[src/rtl/core_ctrl_pkg.sv]
// Shared types and defaults for the core run-control sequencer.
package core_ctrl_pkg;

  typedef enum logic [2:0] {
    CLEAR,
    SETTLE,
    RUN,
    HALT,
    STEP
  } run_state_t;

  localparam int CLEAR_CYCLES_DEF = 4;
  localparam int WDOG_CYCLES_DEF  = 1024;

  function automatic int max_int(input int a, input int b);
    return (a > b) ? a : b;
  endfunction

endpackage

[src/rtl/hold_counter.sv]
// Up-counter with synchronous clear, count enable and terminal-count compare.
module hold_counter
  import core_ctrl_pkg::*;
#(
  parameter int WIDTH = 4
) (
  input  logic             clk,
  input  logic             rst,
  input  logic             clr,
  input  logic             en,
  input  logic [WIDTH-1:0] terminal,
  output logic             tc
);

  logic [WIDTH-1:0] count;

  // NOTE: sequential state always uses non-blocking assignments so every flop
  // samples the pre-edge values regardless of process evaluation order.
  always_ff @(posedge clk or negedge rst) begin
    if (!rst) begin
      count <= '0;
    end else if (clr) begin
      count <= '0;
    end else if (en) begin
      count <= count + WIDTH'(1);
    end
  end

  assign tc = (count == terminal);

endmodule

[src/rtl/core_run_controller.sv]
// Run-control sequencer: reset hold, settle, run, halt and single-step.
// Optional watchdog (heartbeat/wdog_trip ports) enabled by `define CORE_WDOG_EN.
module core_run_controller
  import core_ctrl_pkg::*;
#(
  parameter int CLEAR_CYCLES = CLEAR_CYCLES_DEF,
  parameter bit BOOT_HALT    = 1'b0,
  parameter int WDOG_CYCLES  = WDOG_CYCLES_DEF
) (
  input  logic clk,
  input  logic rst,
`ifdef CORE_WDOG_EN
  input  logic heartbeat,
  output logic wdog_trip,
`endif
  input  logic soft_rst_req,
  input  logic halt_req,
  input  logic resume_req,
  input  logic step_req,
  output logic enable,
  output logic clear_pc,
  output logic halted,
  output logic step_done
);

  localparam int CNT_W = $clog2(max_int(CLEAR_CYCLES, WDOG_CYCLES) + 1);
  localparam logic [CNT_W-1:0] CLEAR_LAST = CNT_W'(CLEAR_CYCLES - 1);

  run_state_t state, next_state;
  logic       clear_tc;
  logic       wdog_fire;

  // Counts only while in CLEAR; zeroed on leaving CLEAR so every entry starts fresh.
  hold_counter #(.WIDTH(CNT_W)) u_clear_hold (
    .clk      (clk),
    .rst      (rst),
    .clr      (soft_rst_req || (next_state != CLEAR)),
    .en       (state == CLEAR),
    .terminal (CLEAR_LAST),
    .tc       (clear_tc)
  );

`ifdef CORE_WDOG_EN
  localparam logic [CNT_W-1:0] WDOG_LAST = CNT_W'(WDOG_CYCLES - 1);
  logic wdog_tc;

  hold_counter #(.WIDTH(CNT_W)) u_wdog (
    .clk      (clk),
    .rst      (rst),
    .clr      (heartbeat || (next_state != RUN)),
    .en       (state == RUN),
    .terminal (WDOG_LAST),
    .tc       (wdog_tc)
  );

  assign wdog_fire = (state == RUN) && wdog_tc && !heartbeat;
`else
  assign wdog_fire = 1'b0;
`endif

  // NOTE: next_state gets its default before the case so no path leaves it
  // unassigned, which would otherwise infer a latch.
  always_comb begin
    next_state = state;
    case (state)
      CLEAR:   if (clear_tc) next_state = SETTLE;
      SETTLE:  next_state = BOOT_HALT ? HALT : RUN;
      RUN: begin
        if (wdog_fire)     next_state = CLEAR;
        else if (halt_req) next_state = HALT;
      end
      HALT: begin
        // halt_req outranks resume/step, so it pins the block in HALT.
        if (halt_req)        next_state = HALT;
        else if (resume_req) next_state = RUN;
        else if (step_req)   next_state = STEP;
      end
      STEP:    next_state = HALT;
      default: next_state = CLEAR;
    endcase
    if (soft_rst_req) next_state = CLEAR;
  end

  // Outputs are decoded from next_state so they are flops aligned with the state.
  always_ff @(posedge clk or negedge rst) begin
    if (!rst) begin
      state     <= CLEAR;
      enable    <= 1'b0;
      clear_pc  <= 1'b1;
      halted    <= 1'b0;
      step_done <= 1'b0;
`ifdef CORE_WDOG_EN
      wdog_trip <= 1'b0;
`endif
    end else begin
      state     <= next_state;
      enable    <= (next_state == RUN) || (next_state == STEP);
      clear_pc  <= (next_state == CLEAR);
      halted    <= (next_state == HALT);
      step_done <= (state == STEP) && (next_state == HALT);
`ifdef CORE_WDOG_EN
      wdog_trip <= wdog_fire && !soft_rst_req;
`endif
    end
  end

endmodule
[config.mk]
export PLATFORM = ihp-sg13g2
export DESIGN_NAME = core_run_controller
export DESIGN_NICKNAME = d
export VERILOG_FILES = /design/src/rtl/core_ctrl_pkg.sv /design/src/rtl/hold_counter.sv /design/src/rtl/core_run_controller.sv
export SDC_FILE = /design/constraint.sdc
export NUM_CORES = 1
export LEC_CHECK = 0
export BUFFER_PORTS_ARGS = -buffer_cell sg13g2_buf_4
export CAP_MARGIN = 5
export CORE_AREA = 25 25 88 91
export CTS_BUF_LIST = sg13g2_buf_8
export DETAILED_ROUTE_END_ITERATION = 16
export DIE_AREA = 0 0 113 116
export GPL_TIMING_DRIVEN = 0
export PLACE_DENSITY = 0.7
export SLEW_MARGIN = 0
export SYNTH_ARGS = -nofsm -noshare
export SYNTH_HDL_FRONTEND = slang
export SYNTH_SLANG_ARGS = --single-unit
[constraint.sdc]
create_clock -name clk -period 0.9 [get_ports clk]
set_input_delay 0.09 -clock clk [delete_from_list [all_inputs] [get_ports clk]]
set_output_delay 0.09 -clock clk [all_outputs]
set_load 0.05 [all_outputs]
# After elaboration in Yosys (flattened, before gate mapping)
# Cells that the tools add are included.
[op_classes] mux=9 reduce_logical=7 n_eq_ne=8 n_addsub=1
[op_table] operator="two-way mux 11 bit" count=2
[op_table] operator="two-way mux 3 bit" count=6
[op_table] operator="case mux 3 bit (5 select lines)" count=1
[op_table] operator="equality test 3 x 2 -> 1 bit, second input constant" count=4
[op_table] operator="adder 11 x 1 -> 11 bit, second input constant" count=1
[op_table] operator="equality test 11 x 2 -> 1 bit, second input constant" count=1
[op_table] operator="equality test 3 bit, second input constant" count=2
[op_table] operator="logical NOT 3 bit" count=2
[op_table] operator="equality test 3 x 1 -> 1 bit, second input constant" count=1
[op_table] operator="nonzero test 3 bit" count=1
[op_table] operator="logical OR 1 bit" count=2
[op_table] operator="nonzero test 2 bit" count=1
[op_table] operator="logical AND 1 bit" count=1
[word_totals] register_bits=18 wordCells=31

# Depth between registers and ports, before layout
# Gate-level depths: netlist (run 1).
[logic_depth] word_depth=8 depth_mapped=6 depth_no_buf=4

# Hierarchy
# From an unflattened synthesis (run 1), not the netlist that was laid out.
[unflattened] cells_unflattened=107 hier_area_um2=1805.3
[modules_own_cells] mod="hold_counter" seq_area_each_um2=538.9 cells_per_inst=71 area_per_inst_um2=1199.3 instances=1
[modules_own_cells] mod="core_run_controller" seq_area_each_um2=342.9 cells_per_inst=36 area_per_inst_um2=606.0 instances=1

# Worst setup path after synthesis (run 1)
# OpenSTA, ideal clock, no wires.
[synth_timing] path_type="register to register" start="register state[1]" end="register u_clear_hold.count[9]" period_less_slack_ns=0.902 arrival_time_ns=0.778 path_buffers=1 stages_incl_launch_ff=6 setup_slack_ns=-0.002 required_time_ns=0.776 setup_time_ns=0.124 path_cell_list="dfrbpq_1 nor2_2 nand4_1 buf_4 or4_1 a21oi_1"
[synth_between] elab_chain_cells=8
[synth_rtl] element="from (decl)" line_no="core_run_controller.sv:29" text="run_state_t state, next_state;"
[synth_rtl] element="from (signal assigned)" line_no="core_run_controller.sv:96" text="state <= next_state;"
[synth_rtl] element="two-way mux 3 bit" line_no="core_run_controller.sv:76" text="else if (step_req) next_state = STEP;"
[synth_rtl] element="two-way mux 3 bit" line_no="core_run_controller.sv:75" text="else if (resume_req) next_state = RUN;"
[synth_rtl] element="two-way mux 3 bit" line_no="core_run_controller.sv:74" text="if (halt_req) next_state = HALT;"
[synth_rtl] element="case mux 3 bit (5 select lines)" line_no="core_run_controller.sv:65" text="case (state)"
[synth_rtl] element="two-way mux 3 bit" line_no="core_run_controller.sv:81" text="if (soft_rst_req) next_state = CLEAR;"
[synth_rtl] element="nonzero test 3 bit" line_no="core_run_controller.sv:37" text=".clr (soft_rst_req || (next_state != CLEAR)),"
[synth_rtl] element="logical OR 1 bit" line_no="core_run_controller.sv:37"
[synth_rtl] element="two-way mux 11 bit / nonzero test 2 bit (equally long branches)"
[synth_rtl] element="to (signal assigned)" line_no="hold_counter.sv:25" text="count <= count + WIDTH'(1);"
[synth_rtl] element="to (decl)" line_no="hold_counter.sv:15" text="logic [WIDTH-1:0] count;"
# Parallel ways exist; a longest one is shown, timed or not.
# A chain may end at the register's enable or synchronous reset.

# Final worst setup path (run 1)
[layout_timing] start="register u_clear_hold.count[9]" end="register u_clear_hold.count[6]"
[layout_between] elab_chain_cells=7
[layout_rtl] element="equality test 11 x 2 -> 1 bit (*)" line_no="hold_counter.sv:29" text="assign tc = (count == terminal);"
[layout_rtl] element="two-way mux 3 bit (*)" line_no="core_run_controller.sv:66" text="CLEAR: if (clear_tc) next_state = SETTLE;"
[layout_rtl] element="case mux 3 bit (5 select lines) (*)" line_no="core_run_controller.sv:65"
[layout_rtl] element="two-way mux 3 bit (*)" line_no="core_run_controller.sv:81"
[layout_rtl] element="nonzero test 3 bit (*)" line_no="core_run_controller.sv:37"
[layout_rtl] element="logical OR 1 bit (*)" line_no="core_run_controller.sv:37"
[layout_rtl] element="two-way mux 11 bit / nonzero test 2 bit (equally long branches)"
# Mark *: on every way between the ends. The rest lies on a longest branch, timed or not.

==> impl_metrics.toml, run 1 <==
[synthesis]
synthCells = 97
yosysUniqueCellTypes = 28
yosysMostFrequentCell = "dfrbpq_1"
synth_ff_type = "dfrbpq_1"
synth.area.top_cells = "dfrbpq_1, xnor2_1, nor2_1, a21oi_1, o21ai_1"
syn_nets = 103
yosysTopAreaCellShare_pct = 52.3
synth.ff_latch_count = 18
syn-cell-area_um2 = 1690
yosysSeqAreaShare_pct = 52.3
yosysTopAreaCell = "dfrbpq_1"
avgSynthCellArea_um2 = 17.4
yosysWarningCount = 1
yosys-top-cells-count = "dfrbpq_1, nor2_1, a21oi_1, o21ai_1, xnor2_1"

[power_and_ir_drop]
power.density_nw_per_um2 = 1020
ir_drop_mv = 7.83
p_leak_nw = 124

[status]
violations = "negative setup slack"
outcome = "finished, violations left"

[die]
die_area_um2 = 13100
core_um2 = 4010
die_height_um = 116
nWellTaps = 0
start_util_pct = 42.0
die_x_um = 113
io_pins = 10
rows = 17

[layout]
drive_above_1_share_pct = 33.6
fin_util_pct = 54.6
final_nets = 140
antenna_cells = 0
syn_to_final_growth_pct = 29.8

[clock_network]
numCtsBuffers = 5
clkTransAtPathRegs_ps = 30
clock_sinks = 18
clk_latency_ps = 140
cts_root_buffer = "buf_8"
cts_tree = "built"
clk_path_buf_depth = 2
htreeDepth = 2

[critical_path]
worst_ep_arrival_time_ps = 1000
cp.buffers_inverters = 2
cp_slowest_cell = "dfrbpq_2"
cp_top_family = "simple AND/OR/NAND/NOR gates"
path_cells = "nor4_2 > nand4_1 > o21ai_1 > buf_4 > buf_8 > nor2_1"
critPathKind = "reg2reg"
worstSetupEndpointType = "register"
cp.required_ps = 920
cp_max_fo = 8
crit_path_max_incr_delay_ps = 190
worst_setup_path_start_kind = "register"

[sta]
finalWorstSetupSlack_ps = -75.5
finalCritPeriodShare_pct = 108
fmax_mhz = 1030
fin_setup_tns_ps = -922
tightest_slew_ps = 227
hold_viol_final = 0
post-route-min-period_ps = 976
fin_hold_ws_ps = 112
clock_skew_ps = 3.13
setup_viol = 15
grt_setup_unrepaired = "yes"
slew_headroom_pct = 91.0
final-max-slew-violation-count = 0
drv_fanout = 0

[global_route]
grt_usage_pct = 3.42
antenna_found_initial = 0
grt_pass1_vias = 841
grt_start_max_net_pins = 9
grt_pass1_wl_mm = 4.82
overflow = 0

[run]
drv_cap = 0

[place]
gp_congestion = 0.496
io_buffers = 9
hpwlAfterDp_mm = 1.91

[route]
wl_mm = 2.86
dr.pass1.iters = 4
drc_errors = 0
route.detailed.wl_per_inst_um = 21.4
vias_per_cell = 5.96
drtAntennaViolNets = 0
drt-initial-drc-count = 86
via_count = 798

[hold_path]
hold_path.class = "in2reg"
[cells in the final DEF, fill, tap and decap left out, types with 2 or more instances in the layout]
master | synthesis | routed
inv_1 | 5 | 6
buf_1 | 0 | 14
or3_2 | 3 | 3
nor3_1 | 3 | 3
o21ai_1 | 7 | 7
dfrbpq_1 | 18 | 10
nand2_1 | 5 | 5
nand3_1 | 3 | 3
nor2b_1 | 2 | 2
a21oi_2 | 0 | 3
or2_1 | 3 | 3
nor2_2 | 1 | 3
a21oi_1 | 7 | 4
buf_4 | 3 | 11
xor2_1 | 2 | 2
nor4_1 | 4 | 4
nor2_1 | 10 | 8
xnor2_1 | 6 | 6
dfrbpq_2 | 0 | 8
nand4_1 | 3 | 3
buf_2 | 1 | 6
buf_8 | 0 | 8
or3_1 | 2 | 2
[flip-flops by register name (all words and copies together), names as in the netlist]
register and cells:
clear_pc 1, enable 1, halted 1, state 3, step_done 1, u_clear_hold.count 11
[cells by family (layout without fill, tap and decap cells)]
logic type | Yosys count | in the layout | share of synthesized area (%)
buffers and inverters | 9 | 46 | 4.74
XOR/XNOR | 8 | 8 | 6.89
AO/OA/AOI/OAI | 16 | 16 | 9.04
AND/OR/NAND/NOR | 46 | 46 | 27.0
flip-flops | 18 | 18 | 52.3
[what timing repair did]
action | 4_1_cts | 5_1_grt
setup buffers | 20 | 1
endpoints found under the setup margin | 13 | 15
resized for setup | 21 | 2
pin swaps | 13 | 8
hold buffers | 0 | 0
[worst paths after layout]
| path | depth (start not counted) | start | end | slack (ps) |
|---|---|---|---|---|
| worst max-delay path | 6 | u_clear_hold.count[9] | u_clear_hold.count[6] | -80 |
| worst min-delay path | 2 | soft_rst_req | clear_pc | 110 |
| worst max register to register | 6 | u_clear_hold.count[9] | u_clear_hold.count[6] | -80 |
| worst min register to register | 2 | u_clear_hold.count[10] | u_clear_hold.count[10] | 320 |
| max in group asynchronous | 2 | rst | halted | 480 |
| min in group asynchronous | 1 | rst | u_clear_hold.count[9] | 130 |
[worst register-to-register path, stage delays in order (launching register included)]
cell	delay [ps]
dfrbpq_2	190
nor4_2	130
nand4_1	140
o21ai_1	150
buf_4	130
buf_8	80
nor2_1	40
[report_power, final]
group	switching [W]	internal, W	total [W]
clock	0.000217	0.000415	0.000632
combinational	0.000183	0.000183	0.000366
sequential	0.0000349	0.00119	0.00123
[area by class of cell]
| class | instances | area (um2) |
|---|---|---|
| sequential | 18 | 896 |
| buffer | 3 | 38.1 |
| timing repair buffer | 31 | 348 |
| clock buffer | 5 | 118 |
| clock inverter | 2 | 10.9 |
| fill | 241 | 1820 |
| inverter | 5 | 29.0 |
| multi-input combinational | 70 | 748 |
[per-layer routing]
metal	GRT usage, %	wire [um]
Metal2	8.02	1470
Metal3	5.74	1310
Metal4	0.141	75
Metal5	0	0
[through the flow]
step	total power, W	std cells	setup slack (ps)	area (um2)
finish	0.00222	134	-75.5	2190
global route	0.00231	134	-160	2190
CTS	0.00222	134	-93.8	2180
detailed placement	0.00152	110	-313	1850
global placement	0.00151	106	-87.0	1820
floorplan	0.00143	97	5.40	1690
Power figures use the tool's default switching activity.
==> run 2, diff against run 1 <==
Settings changed: ABC_AREA from default to 1, CORE_AREA 25 25 88 91 to 18 18 81 84, DIE_AREA 0 0 113 116 to 0 0 99 102, PLACE_DENSITY 0.7 to 0.68.
==> run 2 against run 1 <==
Against the previous run:
- the flow still finishes with violations (negative setup slack)
- fmax fell by 9.1%
- critical endpoint is now u_clear_hold.count[10]
- first-iteration DRC count fell by 15%
- via count fell by 3.5%
- critical path depth rose by 1
- sequential power barely moved
- largest power group unchanged
==> impl_metrics.toml, run 2 <==
[status]
outcome = "finished, violations left"
violations = "negative setup slack"

[synthesis]
yosysUniqueCellTypes = 18
syn-cell-area_um2 = 1620
yosysWarningCount = 1
yosys-top-cells-count = "nor2_1, dfrbpq_1, inv_1, nand2_1, nor2b_1"
yosysTopAreaCellShare_pct = 54.4
synth_comb_area_leader = "simple AND/OR/NAND/NOR gates"
synthXorXnorAreaFrac_pct = 3.58
synth.ff_latch_count = 18
yosysTopAreaCell = "dfrbpq_1"
yosysMostFrequentCell = "nor2_1"
synthCells = 104
synth.area.top_cells = "dfrbpq_1, nor2_1, inv_1, nand2_1, nor2b_1"
synthSimpleGateAreaFrac_pct = 31.9
synth_ff_type = "dfrbpq_1"
synth_compound_area_share_pct = 4.48
muxShareOfSynthArea_pct = 0
yosysSeqAreaShare_pct = 54.4
avgSynthCellArea_um2 = 15.6
syn_nets = 110

[route]
wl_mm = 2.80
metal2Wirelength_mm = 1.62
dr.pass1.iters = 4
wl_metal3_mm = 1.08
drc_errors = 0
vias_per_cell = 5.38
route.detailed.wl_per_inst_um = 19.6
drt-initial-drc-count = 73
via_count = 770
wl_metal4_um = 98
drtAntennaViolNets = 0

[global_route]
grt_pass1_vias = 768
grt_pass1_wl_mm = 4.48
grt_usage_pct = 4.23
grt_start_max_net_pins = 9
overflow = 0
antenna_found_initial = 0

[sta]
finalWorstSetupSlack_ps = -173
drv_fanout = 0
hold_viol_final = 0
finalCritPeriodShare_pct = 119
fmax_mhz = 932
clock_skew_ps = 2.60
tightest_slew_ps = 239
post-route-min-period_ps = 1070
setup_viol = 12
grt_setup_unrepaired = "yes"
slew_headroom_pct = 90.5
final-max-slew-violation-count = 0

[layout]
syn_to_final_growth_pct = 34.8
regArea_um2 = 898
layout_commonest_cell = "buf_1"
fillers = 230
top_register = "u_clear_hold.count"
final_nets = 148
top_regs = "u_clear_hold.count x11, state x3"
multi_input_area_um2 = 711
largest_register_ffs = 11
final_cells = 143
fin_util_pct = 54.5
antenna_cells = 0
final_cell_area_um2 = 2180
drive_above_1_share_pct = 37.8
final_cell_mix = "buf_1, inv_1, nor2_2, nor2_1, buf_4"

[clock_network]
cts_hold_buf = 0
clk_path_buf_depth = 2
clkTransAtPathRegs_ps = 30
htreeDepth = 2
numCtsBuffers = 5
clk_latency_ps = 140
cts_root_buffer = "buf_8"
clock_sinks = 18
cts_tree = "built"

[critical_path]
r2r-start = "state[0]"
cp_max_fo = 5
worstSetupEndpointType = "register"
r2r_slack_ps = -170
cp_top_family = "simple AND/OR/NAND/NOR gates"
cp_slowest_cell = "dfrbpq_2"
startpoint = "state[0]"
crit_path_max_incr_delay_ps = 200
r2r_end = "u_clear_hold.count[10]"
cp.required_ps = 920
path_cells = "buf_1 > nor3_2 > nand2_2 > nor3_2 > nand3_1 > nand2_1 > a21oi_2"
endpoint = "u_clear_hold.count[10]"
critPathKind = "reg2reg"
r2r_cells = 7
cp_num_cells = 7
cp.buffers_inverters = 1
worst_setup_path_start_kind = "register"
worst_ep_arrival_time_ps = 1090
crit_top_cell = "nor3_2"

[place]
place_area_um2 = 1790
place_inst = 117
io_buffers = 9
hpwlAfterDp_mm = 1.91
gp_congestion = 0.489

[power_and_ir_drop]
ir_drop_mv = 8.63
p_leak_nw = 128
power.density_nw_per_um2 = 1080

[die]
die_area_um2 = 10100
io_pins = 10
core_um2 = 4010
start_util_pct = 40.4
nWellTaps = 0
die_height_um = 102
die_x_um = 99
rows = 17

[hold_path]
hold_path.class = "in2reg"

[run]
drv_cap = 0
[run 2: worst min-delay path by stage]
stage	start	endpoint	slack, ps	cells past startpoint
6_report	soft_rst_req	state[0]	90	2
5_1_grt	soft_rst_req	state[0]	90	2
4_1_cts	soft_rst_req	state[0]	80	2
3_5_place_dp	soft_rst_req	state[0]	230	2
3_3_place_gp	soft_rst_req	state[0]	230	2
2_1_floorplan	soft_rst_req	state[0]	150	1
[run 2: cell families after synthesis]
group | Yosys count
compound gates | 8
simple gates | 59
xor+xnor | 4
flops | 18
buf+inv | 15
[run 2: timing repair]
| action | 4_1_cts | 5_1_grt |
|---|---|---|
| pin swaps | 7 | 9 |
| gates resized for setup | 17 | 12 |
| setup buffers | 14 | 5 |
| setup endpoints to repair | 11 | 16 |
[run 2: power breakdown]
group | internal (W) | total, W | switching, W
Sequential | 0.00121 | 0.00125 | 0.0000399
Combinational | 0.000245 | 0.000466 | 0.000221
Clock | 0.000419 | 0.000643 | 0.000225
Total | 0.00187 | 0.00236 | 0.000486
[run 2: worst register-to-register path, delay by kind of cell, from the launching register on]
kind	cells	stage delay, ps
DFF	1	200
and+or+nand+nor	5	620
AOI/OAI and AO/OA	1	60
buffers and inverters	1	80
[run 2: metrics by stage]
step / power [W] / worst slack [ps] / hold slack [ps] / setup TNS, ps
final: 0.00236 / -173 / 90.6 / -1510
after detailed placement: 0.00157 / -288 / 234 / -2730
after global routing: 0.00245 / -267 / 85.5 / -2670
after CTS: 0.00235 / -146 / 84.9 / -1400
after global placement: 0.00155 / -164 / 234 / -1280
after floorplan: 0.00147 / -58.8 / 146 / -125
[run 2: final cells by class]
type                            instances  share of cell area, %
Clock inverter                          3                  0.748
Inverter                               14                   3.65
Buffer                                  1                  0.664
Timing Repair Buffer                   31                   15.9
Sequential cell                        18                   41.1
Clock buffer                            5                   5.40
Multi-Input combinational cell         71                   32.6
[run 2: per-layer routing]
layer | vias up | GRT usage [%] | part of all wire [%]
Metal3 | 23 | 5.87 | 38
Metal5 | - | 0 | 0.036
Metal2 | 326 | 11.4 | 58
Metal1 | 419 | - | -
Metal4 | 2 | 0.235 | 3.5
==> run 3, diff against run 2 <==
Settings changed: SKIP_CTS_REPAIR_TIMING from default to 1.
==> run 3 against run 2 <==
Against the previous run:
- the flow still finishes with violations (negative setup slack)
- flip-flop and latch count is the same
- sequential power about the same
- clock skew is 0.87 ps higher
- power is 0.65% lower
- final area shrank 0.50%
- critical path type unchanged
- global-route usage fell by 0.31 points
- largest power group unchanged
==> impl_metrics.toml, run 3 (synthesis gave the netlist of run 2 again) <==
[sta]
tightest_slew_ps = 238
fin_hold_ws_ps = 93.2
drv_fanout = 0
clock_skew_ps = 3.47
post-route-min-period_ps = 1110
final-max-slew-violation-count = 0
grt_setup_unrepaired = "yes"
setup_viol = 11
hold_viol_final = 0
finalWorstSetupSlack_ps = -209
finalCritPeriodShare_pct = 123
slew_headroom_pct = 90.5
fmax_mhz = 902

[layout]
top_regs = "u_clear_hold.count x11, state x3"
syn_to_final_growth_pct = 34.2
final_cells = 145
final_cell_mix = "buf_1, inv_1, nor2_2, buf_4, dfrbpq_1"
final_nets = 150
layout_commonest_cell = "buf_1"
final_cell_area_um2 = 2170
antenna_cells = 0
drive_above_1_share_pct = 38.6
top_register = "u_clear_hold.count"
largest_register_ffs = 11

[power_and_ir_drop]
seqPwrFrac_pct = 53.4
power.share.clock_pct = 27.6
comb_power_share_pct = 19.0
p_sw_w = 0.000493
power.density_nw_per_um2 = 1080
p_sw_share_pct = 21.1
p_int_w = 0.00185
ir_drop_mv = 9.39
p_leak_nw = 127

[global_route]
grtUsagemetal2_pct = 10.5
grt_start_max_net_pins = 9
grt_pass1_vias = 708
grt_use_metal3_pct = 5.54
grt_usage_pct = 3.92
grt_pass1_wl_mm = 4.10
overflow = 0
grt-busiest-layer = "Metal2"
antenna_found_initial = 0
metal4_usage_pct = 0.141

[clock_network]
cts_tree = "built"
numCtsBuffers = 5
cts_root_buffer = "buf_8"
clock_sinks = 18
clk_path_buf_depth = 2
htreeDepth = 2
clkTransAtPathRegs_ps = 30
clk_latency_ps = 140

[critical_path]
path_cells = "nor3_2 > nand2_2 > nor3_2 > nand3_1 > nand2b_2 > nand2_2 > nor2_2"
worstSetupEndpointType = "register"
crit_path_max_incr_delay_ps = 210
cp_max_fo = 5
startpoint = "state[0]"
critPathKind = "reg2reg"
worst_setup_path_start_kind = "register"
cp.required_ps = 920
worst_ep_arrival_time_ps = 1130
r2r-start = "state[0]"
cp_slowest_cell = "dfrbpq_2"

[die]
rows = 17
die_x_um = 99
die_area_um2 = 10100
io_pins = 10
die_height_um = 102
nWellTaps = 0
core_um2 = 4010
start_util_pct = 40.4

[place]
place_area_um2 = 1790
hpwlAfterDp_mm = 1.91
io_buffers = 9
gp_congestion = 0.489
place_inst = 117
post-place-ws_ps = -288

[route]
dr.pass1.iters = 4
route.detailed.wl_per_inst_um = 19.6
wl_mm = 2.84
drtAntennaViolNets = 0
drt-initial-drc-count = 68
via_count = 791
drc_errors = 0
vias_per_cell = 5.46

[hold_path]
hold_path.class = "in2reg"
hold_path_startpoint = "soft_rst_req"

[status]
violations = "negative setup slack"
outcome = "finished, violations left"

[run]
drv_cap = 0
-- run 3: through the flow --
stage	utilization, %	setup TNS (ps)	power (W)
global placement	44.0	-1280	0.00155
global route	54.2	-2830	0.00243
CTS	48.1	-2840	0.00222
floorplan	-	-125	0.00147
detailed placement	44.7	-2730	0.00157
finish	54.2	-1750	0.00234
-- run 3: final cells by class --
cell class / count / area [um2]
multi-input cells: 71 / 720
clock inverters: 3 / 16.3
flip-flops and latches: 18 / 896
plain buffers: 1 / 14.5
repair buffers: 33 / 325
clock buffers: 5 / 118
fillers: 235 / 1840
inverters: 14 / 83.5
-- run 3: metal layers --
layer / wire (um) / vias to the layer above
Metal3: 1130 / 19
Metal5: 0 / -
Metal4: 110 / 0
Metal2: 1600 / 350
Metal1: - / 422
-- run 3: worst max-delay path, delay by kind of cell (launching register included) --
family / cells / cell delay (ps)
simple gates: 7 / 770
flops: 1 / 210
-- run 3: path summary, 6_finish.rpt --
check / to / slack (ps) / cells past startpoint
min in group asynchronous: u_clear_hold.count[9] / 250 / 2
setup / recovery: u_clear_hold.count[9] / -210 / 7
max in group asynchronous: u_clear_hold.count[10] / 340 / 3
setup reg to reg: u_clear_hold.count[9] / -210 / 7
hold / removal: state[0] / 90 / 2
hold reg to reg: u_clear_hold.count[10] / 310 / 2
-- run 3: power groups by stage --
stage	combinational, W	clock (W)	sequential (W)
global placement	0.000297	0	0.00125
detailed placement	0.000313	0	0.00125
finish	0.000445	0.000646	0.00125
global route	0.000484	0.000691	0.00126
floorplan	0.000208	0	0.00126
CTS	0.000316	0.000655	0.00125
